<file path="config.mk">
export PLATFORM = ihp-sg13g2
export DESIGN_NAME = sequence_lock
export DESIGN_NICKNAME = d
export VERILOG_FILES = /design/src/rtl/sequence_lock_pkg.sv /design/src/rtl/sequence_lock_timer.sv /design/src/rtl/sequence_lock.sv
export SDC_FILE = /design/constraint.sdc
export NUM_CORES = 1
export LEC_CHECK = 0
export BUFFER_PORTS_ARGS = -buffer_cell sg13g2_buf_2
export CAP_MARGIN = 20
export CORE_MARGIN = 24
export CORE_UTILIZATION = 44
export CTS_CLUSTER_DIAMETER = 150
export CTS_CLUSTER_SIZE = 8
export DETAILED_ROUTE_END_ITERATION = 8
export SLEW_MARGIN = 30
export SYNTH_ARGS = -nofsm -noshare
export SYNTH_HDL_FRONTEND = slang
export SYNTH_SLANG_ARGS = --single-unit
</file>
<file path="constraint.sdc">
create_clock -name clk -period 1.22 [get_ports clk]
set_input_delay 0.061 -clock clk [delete_from_list [all_inputs] [get_ports clk]]
set_output_delay 0.061 -clock clk [all_outputs]
set_load 0.03 [all_outputs]
</file>
<file path="src/rtl/sequence_lock_pkg.sv">
// Shared types for sequence_lock: FSM state encoding, default code/length constants
// and the indicator decode used to register the LED/lockout outputs.
package sequence_lock_pkg;

   typedef enum logic [2:0] {
      S_IDLE,
      S_ENTRY,
      S_CHECK,
      S_FAILURE,
      S_SUCCESS,
      S_LOCKOUT
   } state_t;

   localparam int          DEF_CODE_W         = 4;
   localparam int          DEF_SEQ_LEN        = 3;
   localparam logic [11:0] DEF_SEQ_CODES      = 12'h185;
   localparam int          DEF_MAX_TRIES      = 3;
   localparam int          DEF_LOCKOUT_CYCLES = 16;
   localparam int          DEF_TIMEOUT_CYCLES = 1024;

   typedef struct packed {
      logic r;
      logic g;
      logic b;
      logic lock;
   } ind_t;

   // Indicator pattern shown while the FSM sits in a given state; at most one LED lit.
   function automatic ind_t ind_decode(input state_t s);
      ind_t v;
      v = '0;
      case (s)
         S_ENTRY, S_CHECK: v.b = 1'b1;
         S_FAILURE:        v.r = 1'b1;
         S_SUCCESS:        v.g = 1'b1;
         S_LOCKOUT: begin
            v.r    = 1'b1;
            v.lock = 1'b1;
         end
         default:          v = '0;
      endcase
      return v;
   endfunction

endpackage

</file>
<file path="src/rtl/sequence_lock_timer.sv">
// lock_timer: loadable down-counter; o_done is high for the single cycle the count reads 1,
// so a load of N makes o_done fire N-1 cycles later and the owner acts on the Nth edge.
module lock_timer #(
   parameter int W = 5
) (
   input  logic         clk,
   input  logic         reset_n,
   input  logic         i_load,
   input  logic [W-1:0] i_load_val,
   output logic         o_done
);

   logic [W-1:0] r_cnt;

   always_ff @(posedge clk or negedge reset_n) begin
      if (!reset_n) begin
         r_cnt <= '0;
      end else if (i_load) begin
         r_cnt <= i_load_val;
      end else if (r_cnt != '0) begin
         r_cnt <= r_cnt - 1'b1;
      end
   end

   assign o_done = (r_cnt == W'(1));

endmodule

</file>
<file path="src/rtl/sequence_lock.sv">
// sequence_lock: code-sequence lock FSM with failure counting and timed lockout; Moore outputs,
// one cycle after the causing action_in. Optional entry timeout under SEQUENCE_LOCK_TIMEOUT_EN.
module sequence_lock
   import sequence_lock_pkg::*;
#(
   parameter int                            CODE_W         = DEF_CODE_W,
   parameter int                            SEQ_LEN        = DEF_SEQ_LEN,
   parameter logic [SEQ_LEN*CODE_W-1:0]     SEQ_CODES      = DEF_SEQ_CODES,
   parameter int                            MAX_TRIES      = DEF_MAX_TRIES,
   parameter int                            LOCKOUT_CYCLES = DEF_LOCKOUT_CYCLES,
   parameter int                            TIMEOUT_CYCLES = DEF_TIMEOUT_CYCLES
) (
   input  logic                             clk,
   input  logic                             reset_n,
   input  logic                             action_in,
   input  logic [CODE_W-1:0]                code_in,
   output logic                             led_r_out,
   output logic                             led_g_out,
   output logic                             led_b_out,
   output logic                             locked_out,
   output logic [$clog2(MAX_TRIES+1)-1:0]   fail_count_out,
   output logic [$clog2(SEQ_LEN+1)-1:0]     entry_idx_out
);

   localparam int FW      = $clog2(MAX_TRIES + 1);
   localparam int IW      = $clog2(SEQ_LEN + 1);
   localparam int TMR_MAX = (LOCKOUT_CYCLES > TIMEOUT_CYCLES) ? LOCKOUT_CYCLES : TIMEOUT_CYCLES;
   localparam int TW      = $clog2(TMR_MAX + 1);

   state_t            r_state;
   logic [IW-1:0]     r_idx;
   logic [FW-1:0]     r_fail;
   logic              r_mis;
   ind_t              r_ind;

   logic [CODE_W-1:0] w_codes [SEQ_LEN];
   logic [CODE_W-1:0] w_exp;
   logic              w_last;
   logic [FW-1:0]     w_fail_inc;
   logic              w_tmr_load;
   logic [TW-1:0]     w_tmr_val;
   logic              w_tmr_done;

   for (genvar k = 0; k < SEQ_LEN; k++) begin : g_codes
      assign w_codes[k] = SEQ_CODES[k*CODE_W +: CODE_W];
   end

   assign w_exp      = w_codes[r_idx];
   assign w_last     = (r_idx == IW'(SEQ_LEN - 1));
   assign w_fail_inc = r_fail + 1'b1;

   // CHECK always arms the lockout duration; it only matters if LOCKOUT follows.
`ifdef SEQUENCE_LOCK_TIMEOUT_EN
   assign w_tmr_load = (r_state == S_CHECK) ||
                       (action_in && ((r_state == S_IDLE) || (r_state == S_ENTRY)));
   assign w_tmr_val  = (r_state == S_CHECK) ? TW'(LOCKOUT_CYCLES) : TW'(TIMEOUT_CYCLES);
`else
   assign w_tmr_load = (r_state == S_CHECK);
   assign w_tmr_val  = TW'(LOCKOUT_CYCLES);
`endif

   lock_timer #(.W(TW)) u_timer (
      .clk        (clk),
      .reset_n    (reset_n),
      .i_load     (w_tmr_load),
      .i_load_val (w_tmr_val),
      .o_done     (w_tmr_done)
   );

   always_ff @(posedge clk or negedge reset_n) begin
      if (!reset_n) begin
         r_state <= S_IDLE;
         r_idx   <= '0;
         r_fail  <= '0;
         r_mis   <= 1'b0;
         r_ind   <= '0;
      end else begin
         case (r_state)
            S_IDLE: begin
               if (action_in) begin
                  r_state <= S_ENTRY;
                  r_ind   <= ind_decode(S_ENTRY);
                  r_idx   <= '0;
                  r_mis   <= 1'b0;
               end
            end
            S_ENTRY: begin
               // Entry always runs to full length so a wrong code leaks no position info.
               if (action_in) begin
                  r_mis <= r_mis | (code_in != w_exp);
                  r_idx <= r_idx + 1'b1;
                  if (w_last) begin
                     r_state <= S_CHECK;
                     r_ind   <= ind_decode(S_CHECK);
                  end
               end
`ifdef SEQUENCE_LOCK_TIMEOUT_EN
               else if (w_tmr_done) begin
                  r_mis   <= 1'b1;
                  r_state <= S_CHECK;
                  r_ind   <= ind_decode(S_CHECK);
               end
`endif
            end
            S_CHECK: begin
               r_idx <= '0;
               if (r_mis) begin
                  r_fail <= w_fail_inc;
                  if (w_fail_inc == FW'(MAX_TRIES)) begin
                     r_state <= S_LOCKOUT;
                     r_ind   <= ind_decode(S_LOCKOUT);
                  end else begin
                     r_state <= S_FAILURE;
                     r_ind   <= ind_decode(S_FAILURE);
                  end
               end else begin
                  r_fail  <= '0;
                  r_state <= S_SUCCESS;
                  r_ind   <= ind_decode(S_SUCCESS);
               end
            end
            S_FAILURE, S_SUCCESS: begin
               if (action_in) begin
                  r_state <= S_IDLE;
                  r_ind   <= ind_decode(S_IDLE);
               end
            end
            S_LOCKOUT: begin
               if (w_tmr_done) begin
                  r_state <= S_IDLE;
                  r_ind   <= ind_decode(S_IDLE);
                  r_fail  <= '0;
               end
            end
            default: begin
               r_state <= S_IDLE;
               r_ind   <= '0;
               r_idx   <= '0;
            end
         endcase
      end
   end

   assign led_r_out      = r_ind.r;
   assign led_g_out      = r_ind.g;
   assign led_b_out      = r_ind.b;
   assign locked_out     = r_ind.lock;
   assign fail_count_out = r_fail;
   assign entry_idx_out  = r_idx;

endmodule

</file>
# Word-level counts from Yosys, hierarchy flattened

Index checks and enable logic that the tools add are counted.

Logic and storage cells: 71
Input port bits: 7
Register bits: 23
Output and inout bits: 8

$lt $le $gt $ge: 1
$add $sub $neg: 3
Multiplexer cells: 30
Equal/unequal tests: 14
Reduce and logical (&&, ||, !) cells: 11
Bitwise gates (word level): 3

Operators with widths:

| cell                                                                    | number |
|---|---|
| 4-bit two-way mux                                                       | 8 |
| 11-bit two-way mux                                                      | 2 |
| 3-bit two-way mux                                                       | 7 |
| 4-bit case mux with 5 select lines                                      | 1 |
| 3-bit case mux with 5 select lines                                      | 1 |
| 11-bit by 1-bit equality test with 1-bit output (second input constant) | 1 |
| 11-bit nonzero test                                                     | 1 |
| 11-bit by 1-bit subtractor with 11-bit output (second input constant)   | 1 |
| 4-bit binary-select mux with 2-bit select                               | 1 |
| 2-bit two-way mux                                                       | 4 |
| 2-bit != test (second input constant)                                   | 4 |
| 3-bit by 2-bit equality test with 1-bit output (second input constant)  | 2 |
| 3-bit equality test (second input constant)                             | 2 |
| 2-bit case mux with 3 select lines                                      | 1 |
| 3-bit AND reduction                                                     | 2 |
| 2-bit nonzero test                                                      | 3 |
| 5-bit AND reduction                                                     | 1 |
| 2-bit by 1-bit adder with 2-bit output (second input constant)          | 2 |
| 2-bit equality test (second input constant)                             | 2 |
| 4-bit != test                                                           | 1 |
| 2-bit case mux with 2 select lines                                      | 1 |
| 3-bit by 1-bit equality test with 1-bit output (second input constant)  | 1 |
| 3-bit greater-or-equal comparator (second input constant)               | 1 |
| 3-bit zero test                                                         | 1 |
| 9 further kinds                                                         | 11 |

# Depth between registers and ports, before layout

Gate-level depths: netlist (run 1).

Depth in word-level cells: 8
Gate-level depth with buffers: 6
Gate-level depth less buffers: 4

# Modules after synthesis

Synthesis (run 1) repeated with hierarchy kept, for this count alone.

Cell total of the unflattened synthesis: 165
Area, all modules: 2427.5 µm²

By module, submodules not included:

| module        | times used | area each (µm²) | seq. area each (µm²) | cells an instance |
|---|---|---|---|---|
| sequence_lock | 1          | 1340.8          | 587.9                | 96 |
| lock_timer    | 1          | 1086.8          | 538.9                | 69 |

# Least setup slack after synthesis (run 1)

No wires, ideal clock.

Kind: register -> register
Start point: register u_timer.r_cnt[4]
End point: register r_ind, in the netlist led_b_out
Clock period less this slack: 1.099 ns
Buffers on the path: 0
Library setup time: 0.130 ns
Data required time: 1.090 ns
Setup slack: 0.121 ns
Arrival: 0.969 ns
Cell stages (with the launch flop): 5
Path through: dfrbpq_1 -> nor4_2 -> nand4_1 -> a221oi_1 -> o21ai_1

Longest elaborated chain between the ends: 3

Ends and longest elaborated chain:

| element                                                   | line                      | RTL |
|---|---|---|
| from (decl)                                               | sequence_lock_timer.sv:13 | `logic [W-1:0] r_cnt;` |
| from (signal assigned)                                    | sequence_lock_timer.sv:19 | `r_cnt <= i_load_val;` |
| from (signal assigned)                                    | sequence_lock_timer.sv:21 | `r_cnt <= r_cnt - 1'b1;` |
| 11-bit by 1-bit equality test with 1-bit output           | sequence_lock_timer.sv:25 | `assign o_done = (r_cnt == W'(1));` |
| 2-bit by 1-bit != test with 1-bit output (no source line) | --                        |  |
| 5-bit AND reduction (no source line)                      | --                        |  |
| to (signal assigned)                                      | sequence_lock.sv:82       | `r_ind <= ind_decode(S_ENTRY);` |
| to (signal assigned)                                      | sequence_lock.sv:94       | `r_ind <= ind_decode(S_CHECK);` |
| to (signal assigned)                                      | sequence_lock.sv:111      | `r_ind <= ind_decode(S_LOCKOUT);` |
| to (decl)                                                 | sequence_lock.sv:34       | `ind_t r_ind;` |

Every way passes these cells.
A chain may end at the register's enable or synchronous reset.

# Worst setup path in the final report (run 1)

Start point: register u_timer.r_cnt[6]
End point: register r_ind, in the netlist led_g_out

Same word-level chain as after synthesis.

==> run metrics, run 1 <==
share of the clock period used by the worst path after layout=88.0%; worst min path class=in -> async; number of warnings printed during yosys synthesis=1; synthesis-stage register bit count=23; slack of the worst reg-to-reg path=roughly 0.15 ns; net count reported at finish=approximately 180; synthesized area per cell=15.6 um2; final total power=~2.6 mW; top cell types by occurrence after synthesis=23 x sg13g2_dfrbpq_1, 19 x sg13g2_o21ai_1, 15 x sg13g2_inv_1, 13 x sg13g2_a21oi_1, 12 x sg13g2_nand2_1; number of nets still failing antenna checks after routing=0; CORE AREA=between 4000 and 5000 um2; first-pass GRT wire length=between 6 and 7 mm; die area=about 14000 um2; number of port buffers=14; worst reg2reg startpoint=u_timer.r_cnt[6]$_DFFE_PN0P_; leakage power total=158 nW; power density over the cells=between 1000 and 1500 nW/um2; number of distinct library cell variants in the gate-level netlist after synthesis=27; detailed placer's ending HPWL=around 3 mm; sum of negative setup slack=0 ns; clock insertion delay at the later pin of the skew report=between 0.15 and 0.2 ns; Fin Clk Skew=between 0.0015 and 0.002 ns; CP Launch Point=u_timer.r_cnt[6]$_DFFE_PN0P_; transition time at the pin with the least slew margin=around 0.3 ns; number of hold violations in the final report=0; effective utilization at floorplan=46.2%; final count of pins violating max slew=0; placer's final routability congestion estimate=0.466; most area-consuming cells after synthesis=sg13g2_dfrbpq_1 50%, sg13g2_o21ai_1 7.7%, sg13g2_a21oi_1 5.3%; number of setup violations in the final report=0; maximum level of the CTS H-tree=2; overall fraction of global-route tracks in use=3.98%; most frequently used cell type in the post-synthesis netlist=sg13g2_dfrbpq_1; drt initial violations=50; number of detailed-routing iterations run before antenna repair=4; Achievable Freq=approximately 930 MHz; routed length per instance=approximately 23 um; die height=119 um; global route overflow=0; type of the worst setup path=reg -> reg; netlist area before placement=approximately 2200 um2; leading area contributor after synthesis=sg13g2_dfrbpq_1; floorplan die width=119 um; share of layout cells above drive strength 1=approximately 14%; number of inserted diodes=0; nature of the critical path endpoint=flip-flop; Root Buffer=sg13g2_buf_4; delay of the slowest cell on the worst path=~0.21 ns; Post-synth top flop=sg13g2_dfrbpq_1; setup repair after global routing missed its margin=no; arrival time at the worst endpoint=roughly 1.2 ns; clock tree from TritonCTS=built; fraction of synthesized cell area taken by the top area cell type=roughly half; postcts setup bufs=0; critical path data required time=1.30 ns; Mapped Cells=~140; # Max-Cap Violations=0; standard-cell rows=18; # DRC=0; portion of the post-synthesis area used by sequential elements=between 50% and 60%; outcome=finished, final reports clean; Sinks on Clock Net=23; number of filler cells placed in the layout=between 200 and 300; initial antenna violation count=0; Setup crit start kind=flip-flop; post-synthesis to final-layout area growth=11.3%; number of buffers created by CTS=5; vias in the first global route=1107; DR vias=about 1100; cell-by-cell listing of the critical path=nor4_2, nand4_1, a221oi_1, buf_2, o21ai_1; largest vdd supply drop=roughly 7.9 mV; DRT Wirelength=roughly 3.9 mm; via density per instance=around 6.4; clock tree buffer depth=2; normalized max-slew margin=between 80% and 90%; worst-path maximum fanout=5; Post-CTS Hold Fix Bufs=0; pin count of the biggest net entering global routing=9; Taps Inserted=0; cell type of the slowest stage on the worst timing path=sg13g2_dfrbpq_1; Reg clk slew, reported paths=about 0.040 ns; Synthesized Nets=150; count of boundary I/O pins=15; max-fanout violation count=0; final period demand of the worst path=around 1.1 ns
-- layout make-up --
class	instances	area (um2)	share of cell area [%]
repair buffers	25	209	8.39
multi-input cells	102	992	39.9
inverters	15	81.6	3.28
clock buffers	5	72.6	2.92
flip-flops and latches	23	1130	45.3
clock inverters	1	5.44	0.219
-- per-layer routing --
metal / track usage, % / vias up / routed length [um]
Metal1: - / 585 / -
Metal2: 9.94 / 502 / 2130
Metal3: 6.38 / 12 / 1710
Metal4: 0 / 0 / 42
Metal5: 0 / - / 0
-- path summary, 6_finish.rpt --
path | to | cells past startpoint
worst max-delay path | led_g_out$_DFFE_PN0P_ | 5
worst min-delay path | fail_count_out[1]$_DFFE_PN0P_ | 1
worst max register to register | led_g_out$_DFFE_PN0P_ | 5
worst min register to register | led_b_out$_DFFE_PN0P_ | 2
max in group asynchronous | r_mis$_DFFE_PN0P_ | 2
min in group clk | r_mis$_DFFE_PN0P_ | 3
-- state kept, by name (all words and copies together) (netlist names) --
signal / cells
led_g_out: 1
entry_idx_out: 2
fail_count_out: 2
r_state: 3
u_timer.r_cnt: 11
led_r_out: 1
locked_out: 1
led_b_out: 1
r_mis: 1
-- worst max-delay path: cells and delay by family, from the launching register on --
kind / cells / cell delay [ns]
AND/OR/NAND/NOR: 2 / 0.39
AO/OA/AOI/OAI: 2 / 0.22
flip-flops: 1 / 0.21
buffers and inverters: 1 / 0.14
-- stage by stage --
| step | hold WS, ns | utilization (%) | setup slack [ns] | instances | area [um2] |
|---|---|---|---|---|---|
| final | 0.0924 | 51.5 | 0.147 | 171 | 2490 |
| after floorplan | 0.158 | - | 0.121 | 143 | 2240 |
| after detailed placement | 0.295 | 49.7 | 0.0840 | 165 | 2400 |
| after global routing | 0.0865 | 51.5 | 0.00695 | 171 | 2490 |
| after global placement | 0.275 | 49.7 | 0.124 | 165 | 2400 |
| after CTS | 0.0916 | 51.4 | 0.0645 | 171 | 2480 |
-- power by group --
group          switching (mW)  internal (mW)
registers               0.171           1.34
clock network           0.155          0.153
logic                   0.447          0.298
total                   0.773           1.79
-- cell usage in the layout (no fill, tap or decap), types with 3 or more instances in the layout --
cell,count
sg13g2_buf_4,5
sg13g2_nand3_1,7
sg13g2_dfrbpq_1,23
sg13g2_nand2b_1,4
sg13g2_inv_1,16
sg13g2_o21ai_1,19
sg13g2_buf_1,10
sg13g2_nand2_1,11
sg13g2_nor3_1,6
sg13g2_nand4_1,8
sg13g2_a21oi_1,13
sg13g2_nor2_1,9
sg13g2_buf_2,15
sg13g2_nor2b_1,3
-- what timing repair did --
| action | CTS | global route |
|---|---|---|
| resized for setup | 0 | 2 |
| endpoints found under the hold margin | 0 | 0 |
| endpoints found under the setup margin | 0 | 7 |
-- logic make-up after synthesis --
family | count (synthesis) | share of synthesized area [%]
compound gates | 37 | 15.9
xor+xnor | 2 | 1.30
buf+inv | 18 | 5.36
flops | 23 | 50.4
simple gates | 63 | 27.0
Note: power is estimated with default switching activity, not from simulation.
==> run 2, diff against run 1 <==
Settings changed: ABC_AREA set to 1, BUFFER_PORTS_ARGS -buffer_cell sg13g2_buf_2 to -buffer_cell sg13g2_buf_4, SETUP_SLACK_MARGIN set to 0.02.
==> run metrics, run 2 <==
crit path setup slack, layout=0.172 ns (+0.0254 ns); setup slack after placement=0.125 ns (+0.0411 ns); clock insertion delay at the later pin of the skew report=0.19 ns (about the same); max reg flops=11 (unchanged); fraction of synthesized cell area taken by the top area cell type=52.0% (+1.6 points); Reg clk slew, reported paths=0.05 ns (about the same); final count of pins violating max slew=0 (unchanged); detailed placer's ending HPWL=2.92 mm (-2.7%); most common library cell in the layout ignoring fill and taps=sg13g2_nand2_1; top cell types by occurrence after synthesis=40 x sg13g2_nand2_1, 23 x sg13g2_dfrbpq_1, 19 x sg13g2_inv_1, 15 x sg13g2_nor2_1, 12 x sg13g2_a21oi_1; sequential group share of total power=54.8% (-4.1 points); capturing point of the worst reg2reg path=r_state[1]$_DFFE_PN0P_; most frequent cells in the layout=40 x sg13g2_nand2_1, 23 x sg13g2_dfrbpq_1, 20 x sg13g2_inv_1, 20 x sg13g2_buf_4, 15 x sg13g2_nor2_1; Synthesized Nets=158 (+5.3%); Setup crit start kind=flip-flop; number of warnings printed during yosys synthesis=1 (unchanged); Fin Clk Skew=0.00600 ns (+0.00416 ns); floorplan die width=118 um (-0.93%); first-pass GRT wire length=6.15 mm (-2.1%); global route overflow=0 (unchanged); overall fraction of global-route tracks in use=3.94% (-0.039 points); worst min path class=in -> async; most frequently used cell type in the post-synthesis netlist=sg13g2_nand2_1; synthesized area per cell=14.3 um2 (-8.2%); pin count of the biggest net entering global routing=9 (unchanged); die height=118 um (-0.93%); clock tree from TritonCTS=built; number of nets still failing antenna checks after routing=0 (unchanged); Achievable Freq=954 MHz (+2.4%); outcome=finished, final reports clean; normalized max-slew margin=90.8% (+3.1 points); registers with the highest flip-flop counts=u_timer.r_cnt (11), r_state (3); power density over the cells=1210 nW/um2 (+17%); largest vdd supply drop=11.3 mV (+44%); portion of the post-synthesis area used by sequential elements=52.0% (+1.6 points); proportion of total power due to net switching=32.0% (+1.8 points); Post-synth top flop=sg13g2_dfrbpq_1; drt initial violations=54 (+8.0%); dominant combinational cell family by area after synthesis=simple AND/OR/NAND/NOR gates; number of hold violations in the final report=0 (unchanged); worst reg2reg startpoint=r_state[0]$_DFFE_PN0P_; Root Buffer=sg13g2_buf_4; netlist area before placement=2170 um2 (-3.1%); cell depth of the worst flop-to-flop path=7 (+2); compound-gate portion of the synthesized area=9.55% (-6.4 points); via density per instance=5.78 (-10%); number of distinct library cell variants in the gate-level netlist after synthesis=20 (-26%); clock tree buffer depth=2 (unchanged); # Max-Cap Violations=0 (unchanged); number of setup violations in the final report=0 (unchanged); DRT Wirelength=3.73 mm (-3.8%); most area-consuming cells after synthesis=sg13g2_dfrbpq_1 52%, sg13g2_nand2_1 13%, sg13g2_nor2_1 5.0%; proportion of power drawn by the clock network=10.3% (-1.8 points); share of the synthesized netlist area taken by xor and xnor gates=2.01% (+0.71 points); number of port buffers=14 (unchanged); number of buffers created by CTS=5 (unchanged); net count reported at finish=185 (+3.4%); final total power=3.02 mW (+18%); transition time at the pin with the least slew margin=0.229 ns (-0.0779 ns); number of inserted diodes=0 (unchanged); # DRC=0 (unchanged); net switching power=966 uW (+25%); Int Power=2.05 mW (+15%); sum of negative setup slack=0 ns (unchanged); share of layout cells above drive strength 1=14.7% (+0.65 points); post-layout util=55.5% (+4.0 points); Sinks on Clock Net=23 (unchanged); arrival time at the worst endpoint=1.12 ns (-0.03 ns); share of the clock period used by the worst path after layout=85.9% (-2.1 points); post-synthesis simple-gate area fraction=31.3% (+4.3 points); initial antenna violation count=0 (unchanged); count of boundary I/O pins=15 (unchanged); worst-path maximum fanout=8 (+3); standard-cell rows=17 (-1); leading area contributor after synthesis=sg13g2_dfrbpq_1; slack of the worst reg-to-reg path=0.17 ns (+0.03 ns); effective utilization at floorplan=48.1% (+1.9 points); vias in the first global route=1093 (-1.3%); critical path data required time=1.29 ns (about the same); CORE AREA=4500 um2 (-6.8%); DR vias=1023 (-6.9%); Logic pwr share=34.9% (+5.8 points); synthesis-stage register bit count=23 (unchanged); nature of the critical path endpoint=flip-flop; number of detailed-routing iterations run before antenna repair=4 (unchanged); Mapped Cells=151 (+5.6%); die area=14000 um2 (-1.8%); max-fanout violation count=0 (unchanged); multiplexer area fraction after synthesis=0% (unchanged); post-synthesis to final-layout area growth=15.3%; maximum level of the CTS H-tree=2 (unchanged); largest reg by FF count=u_timer.r_cnt; placer's final routability congestion estimate=0.515 (+10%); setup repair after global routing missed its margin=no; leakage power total=136 nW (-14%); Taps Inserted=0 (unchanged); type of the worst setup path=reg -> reg; routed length per instance=21.1 um (-7.1%); final period demand of the worst path=1.05 ns (-0.0254 ns); worst hold slack=0.0651 ns (-0.0273 ns)
==> run 2: cell count changes after synthesis, sizes merged, moves of 5 or more <==
cell / previous run / this run
inv: 15 / 20
nor2: 9 / 17
nand2: 12 / 42
o21ai: 19 / 8
nand4: 8 / 2
==> run 2: final cells by class <==
class	count	area, um2
fillers	257	2000
flip-flops and latches	23	1130
multi-input cells	108	929
repair buffers	20	254
inverters	20	111
clock buffers	5	72.6
clock inverters	1	5.44
==> run 2: worst max path at each step <==
stage | endpoint | start
6_report | r_state[1]$_DFFE_PN0P_ | r_state[0]$_DFFE_PN0P_
5_1_grt | u_timer.r_cnt[7]$_DFFE_PN0P_ | u_timer.r_cnt[0]$_DFFE_PN0P_
4_1_cts | u_timer.r_cnt[5]$_DFFE_PN0P_ | u_timer.r_cnt[0]$_DFFE_PN0P_
3_5_place_dp | u_timer.r_cnt[1]$_DFFE_PN0P_ | u_timer.r_cnt[0]$_DFFE_PN0P_
3_3_place_gp | u_timer.r_cnt[1]$_DFFE_PN0P_ | u_timer.r_cnt[0]$_DFFE_PN0P_
2_1_floorplan | u_timer.r_cnt[1]$_DFFE_PN0P_ | u_timer.r_cnt[0]$_DFFE_PN0P_
==> run 2: power groups by stage <==
| stage | clock network, mW | registers [mW] | logic, mW |
|---|---|---|---|
| global route | 0.349 | 1.68 | 1.18 |
| detailed placement | 0 | 1.67 | 1.04 |
| global placement | 0 | 1.66 | 1.01 |
| floorplan | 0 | 1.71 | 0.640 |
| finish | 0.311 | 1.66 | 1.05 |
| CTS | 0.327 | 1.65 | 1.03 |
==> run 2: critical path, stage by stage, from the launching register on <==
cell	delay, ns
sg13g2_dfrbpq_1	0.22
sg13g2_inv_1	0.06
sg13g2_nand2_1	0.08
sg13g2_nor2_2	0.17
sg13g2_inv_2	0.13
sg13g2_o21ai_1	0.11
sg13g2_nand3_1	0.10
sg13g2_nand2_1	0.05
==> run 2: timing repair <==
item | in CTS | in global routing
resized for setup | 0 | 0
hold endpoints to repair | 0 | 0
hold buffers | 0 | 0
setup buffers | 0 | 2
setup endpoints to repair | 0 | 10
==> run 2: routing by layer <==
metal | track usage (%) | routed length [um]
Metal4 | 0 | 110
Metal5 | 0 | 0
Metal2 | 9.03 | 1830
Metal3 | 6.94 | 1790
==> run 2: logic make-up (layout without fill, tap and decap cells) <==
logic type	Yosys count	after routing
AOI/OAI and AO/OA	22	22
and+or+nand+nor	83	83
xor gates and xnor gates	3	3
DFF	23	23
buffers and inverters	20	46
==> run 2: through the flow <==
stage	instances	cell area, um2
2_1_floorplan	151	2170
3_3_place_gp	169	2400
3_5_place_dp	169	2400
4_1_cts	175	2480
5_1_grt	177	2500
6_report	177	2500
==> run 3, diff against run 2 <==
Settings changed: SYNTH_HIERARCHICAL set to 1.
==> run metrics, run 3 <==
max reg flops=11 (unchanged); maximum level of the CTS H-tree=2 (unchanged); number of inserted diodes=0 (unchanged); number of buffers created by CTS=5 (unchanged); type of the worst setup path=reg -> reg; setup repair after global routing missed its margin=yes; CORE AREA=5380 um2 (+19%); critical path data required time=1.29 ns (about the same); final period demand of the worst path=1.12 ns (+0.0720 ns); count of boundary I/O pins=15 (unchanged); clock tree buffer depth=2 (unchanged); share of the clock period used by the worst path after layout=91.8% (+5.9 points); drt initial violations=62 (+15%); placer's final routability congestion estimate=0.512 (-0.56%); post-synthesis to final-layout area growth=17.8%; leading area contributor after synthesis=sg13g2_dfrbpq_1; portion of the post-synthesis area used by sequential elements=45.3% (-6.7 points); nature of the critical path endpoint=flip-flop; detailed placer's ending HPWL=3.42 mm (+17%); largest reg by FF count=u_timer/r_cnt; most area-consuming cells after synthesis=sg13g2_dfrbpq_1 45%, sg13g2_nand2_1 18%, sg13g2_nand3_1 6.9%; # DRC=0 (unchanged); final count of pins violating max slew=0 (unchanged); fraction of synthesized cell area taken by the top area cell type=45.3% (-6.7 points); Max Used Layer=Metal4; worst min path class=in -> async; pin count of the biggest net entering global routing=9 (unchanged); synthesis-stage register bit count=23 (unchanged); routed wl Metal4=78 um (-29%); Fin Clk Skew=0.00383 ns (-0.00217 ns); post-layout util=54.5% (-0.99 points); number of nets still failing antenna checks after routing=0 (unchanged); top cell types by occurrence after synthesis=60 x sg13g2_nand2_1, 23 x sg13g2_dfrbpq_1, 22 x sg13g2_inv_1, 19 x sg13g2_nand3_1, 19 x sg13g2_nor2_1; global route overflow=0 (unchanged); number of filler cells placed in the layout=321 (+25%); Root Buffer=sg13g2_buf_4; number of detailed-routing iterations run before antenna repair=4 (unchanged); DR vias=1258 (+23%); max-fanout violation count=0 (unchanged); Sinks on Clock Net=23 (unchanged); standard-cell rows=19 (+2); synthesized area per cell=12.8 um2 (-11%); die height=123 um (+4.2%); postcts setup bufs=0 (unchanged); number of warnings printed during yosys synthesis=4 (+3); length of routed wiring on Metal2=2.43 mm (+32%); die area=15200 um2 (+8.7%); final total power=3.18 mW (+5.2%); initial antenna violation count=0 (unchanged); clock tree from TritonCTS=built; Reg clk slew, reported paths=0.05 ns (about the same); via density per instance=5.45 (-5.8%); most common library cell in the layout ignoring fill and taps=sg13g2_nand2_1; arrival time at the worst endpoint=1.19 ns (+0.07 ns); Post-CTS Hold Fix Bufs=0 (unchanged); Achievable Freq=893 MHz (-6.4%); number of port buffers=14 (unchanged); DRT Wirelength=4.21 mm (+13%); outcome=finished, final reports clean; vias in the first global route=1228 (+12%); transition time at the pin with the least slew margin=0.246 ns (+0.0170 ns); worst-path maximum fanout=3 (-5); leakage power total=165 nW (+21%); most frequent cells in the layout=59 x sg13g2_nand2_1, 22 x sg13g2_inv_1, 22 x sg13g2_dfrbpq_1; routed length per instance=18.2 um (-14%); overall fraction of global-route tracks in use=3.94% (about the same); routed length on Metal3=1.70 mm (-4.8%); Setup crit start kind=flip-flop; number of setup violations in the final report=0 (unchanged); Taps Inserted=0 (unchanged); floorplan die width=123 um (+4.2%); number of distinct library cell variants in the gate-level netlist after synthesis=23 (+15%); Mapped Cells=194 (+28%); largest vdd supply drop=13.9 mV (+23%); power density over the cells=1080 nW/um2 (-10%); registers with the highest flip-flop counts=u_timer/r_cnt (11), r_state (3); number of hold violations in the final report=0 (unchanged); netlist area before placement=2490 um2 (+15%); normalized max-slew margin=90.2% (-0.68 points); effective utilization at floorplan=46.3% (-1.9 points); most frequently used cell type in the post-synthesis netlist=sg13g2_nand2_1; share of layout cells above drive strength 1=17.3% (+2.6 points); net count reported at finish=239 (+29%); first-pass GRT wire length=6.96 mm (+13%); # Max-Cap Violations=0 (unchanged); clock insertion delay at the later pin of the skew report=0.19 ns (about the same); Post-synth top flop=sg13g2_dfrbpq_1
run 3: changes by cell type after synthesis, sizes merged, moves of 2 or more:
cell,previous run,this run
nor2b,0,5
nand3,11,19
inv,20,26
nor2,17,23
nand2,42,63
nor3,3,5
buf,0,2
o21ai,8,6
run 3: layout make-up:
class	instances	area [um2]	share of cell area [%]
timing repair buffer	24	285	9.72
multi-input combinational	141	1200	41.0
clock inverter	1	5.44	0.186
tie	11	79.8	2.72
clock buffer	5	72.6	2.48
sequential	23	1130	38.5
inverter	26	158	5.39
run 3: final timing paths:
check,start,endpoint,slack (ns),cells past startpoint
max in group asynchronous,reset_n,u_timer/r_cnt[6]$_DFFE_PN0P_,0.84,2
min reg2reg,led_b_out$_DFFE_PN0P_,led_b_out$_DFFE_PN0P_,0.30,2
max,u_timer/r_cnt[9]$_DFFE_PN0P_,r_state[1]$_DFFE_PN0P_,0.10,10
max reg2reg,u_timer/r_cnt[9]$_DFFE_PN0P_,r_state[1]$_DFFE_PN0P_,0.10,10
min,reset_n,u_timer/r_cnt[7]$_DFFE_PN0P_,0.07,1
min in group clk,action_in,r_mis$_DFFE_PN0P_,0.13,4
run 3: cells by family (layout without fill, tap and decap cells):
| kind of cell | after synthesis | in the layout | share of synthesized area, % |
|---|---|---|---|
| xor+xnor | 2 | 2 | 1.17 |
| flops | 23 | 23 | 45.3 |
| other cells | 2 | 11 | 0.584 |
| buf+inv | 28 | 56 | 6.86 |
| simple gates | 122 | 122 | 39.9 |
| compound gates | 17 | 17 | 6.20 |
run 3: what timing repair did:
item	CTS	global route
gates resized for setup	1	6
pin swaps	0	3
endpoints found under the setup margin	7	10
run 3: power by group:
part / internal [mW] / switching [mW]
registers: 1.50 / 0.196
clock network: 0.153 / 0.157
logic: 0.482 / 0.687
run 3: through the flow:
| step | hold slack (ns) | cell area [um2] | std cells | TNS [ns] | setup WS (ns) |
|---|---|---|---|---|---|
| finish | 0.0730 | 2930 | 231 | 0 | 0.100 |
| global route | 0.0581 | 2930 | 231 | -0.00422 | -0.00422 |
| CTS | 0.0668 | 2910 | 231 | 0 | 0.0272 |
| detailed placement | 0.267 | 2820 | 225 | -0.00314 | -0.00314 |
| global placement | 0.266 | 2820 | 225 | 0 | 0.0474 |
| floorplan | 0.158 | 2550 | 203 | 0 | 0.0767 |
run 3: layer usage:
layer   vias up  global-route usage [%]
Metal5        -                       0
Metal4        0                       0
Metal1      689                       -
Metal2      546                    10.5
Metal3       23                    5.83
run 3: critical path, cell delays in order (launching register included):
cell and delay [ns]:
sg13g2_dfrbpq_1 0.20, sg13g2_nor3_2 0.12, sg13g2_inv_1 0.08, sg13g2_nor4_2 0.14, sg13g2_buf_1 0.11, sg13g2_inv_1 0.04
sg13g2_nand4_1 0.04, sg13g2_nand2_1 0.07, sg13g2_nor2_2 0.06, sg13g2_nand3_1 0.09, sg13g2_nand2_1 0.04
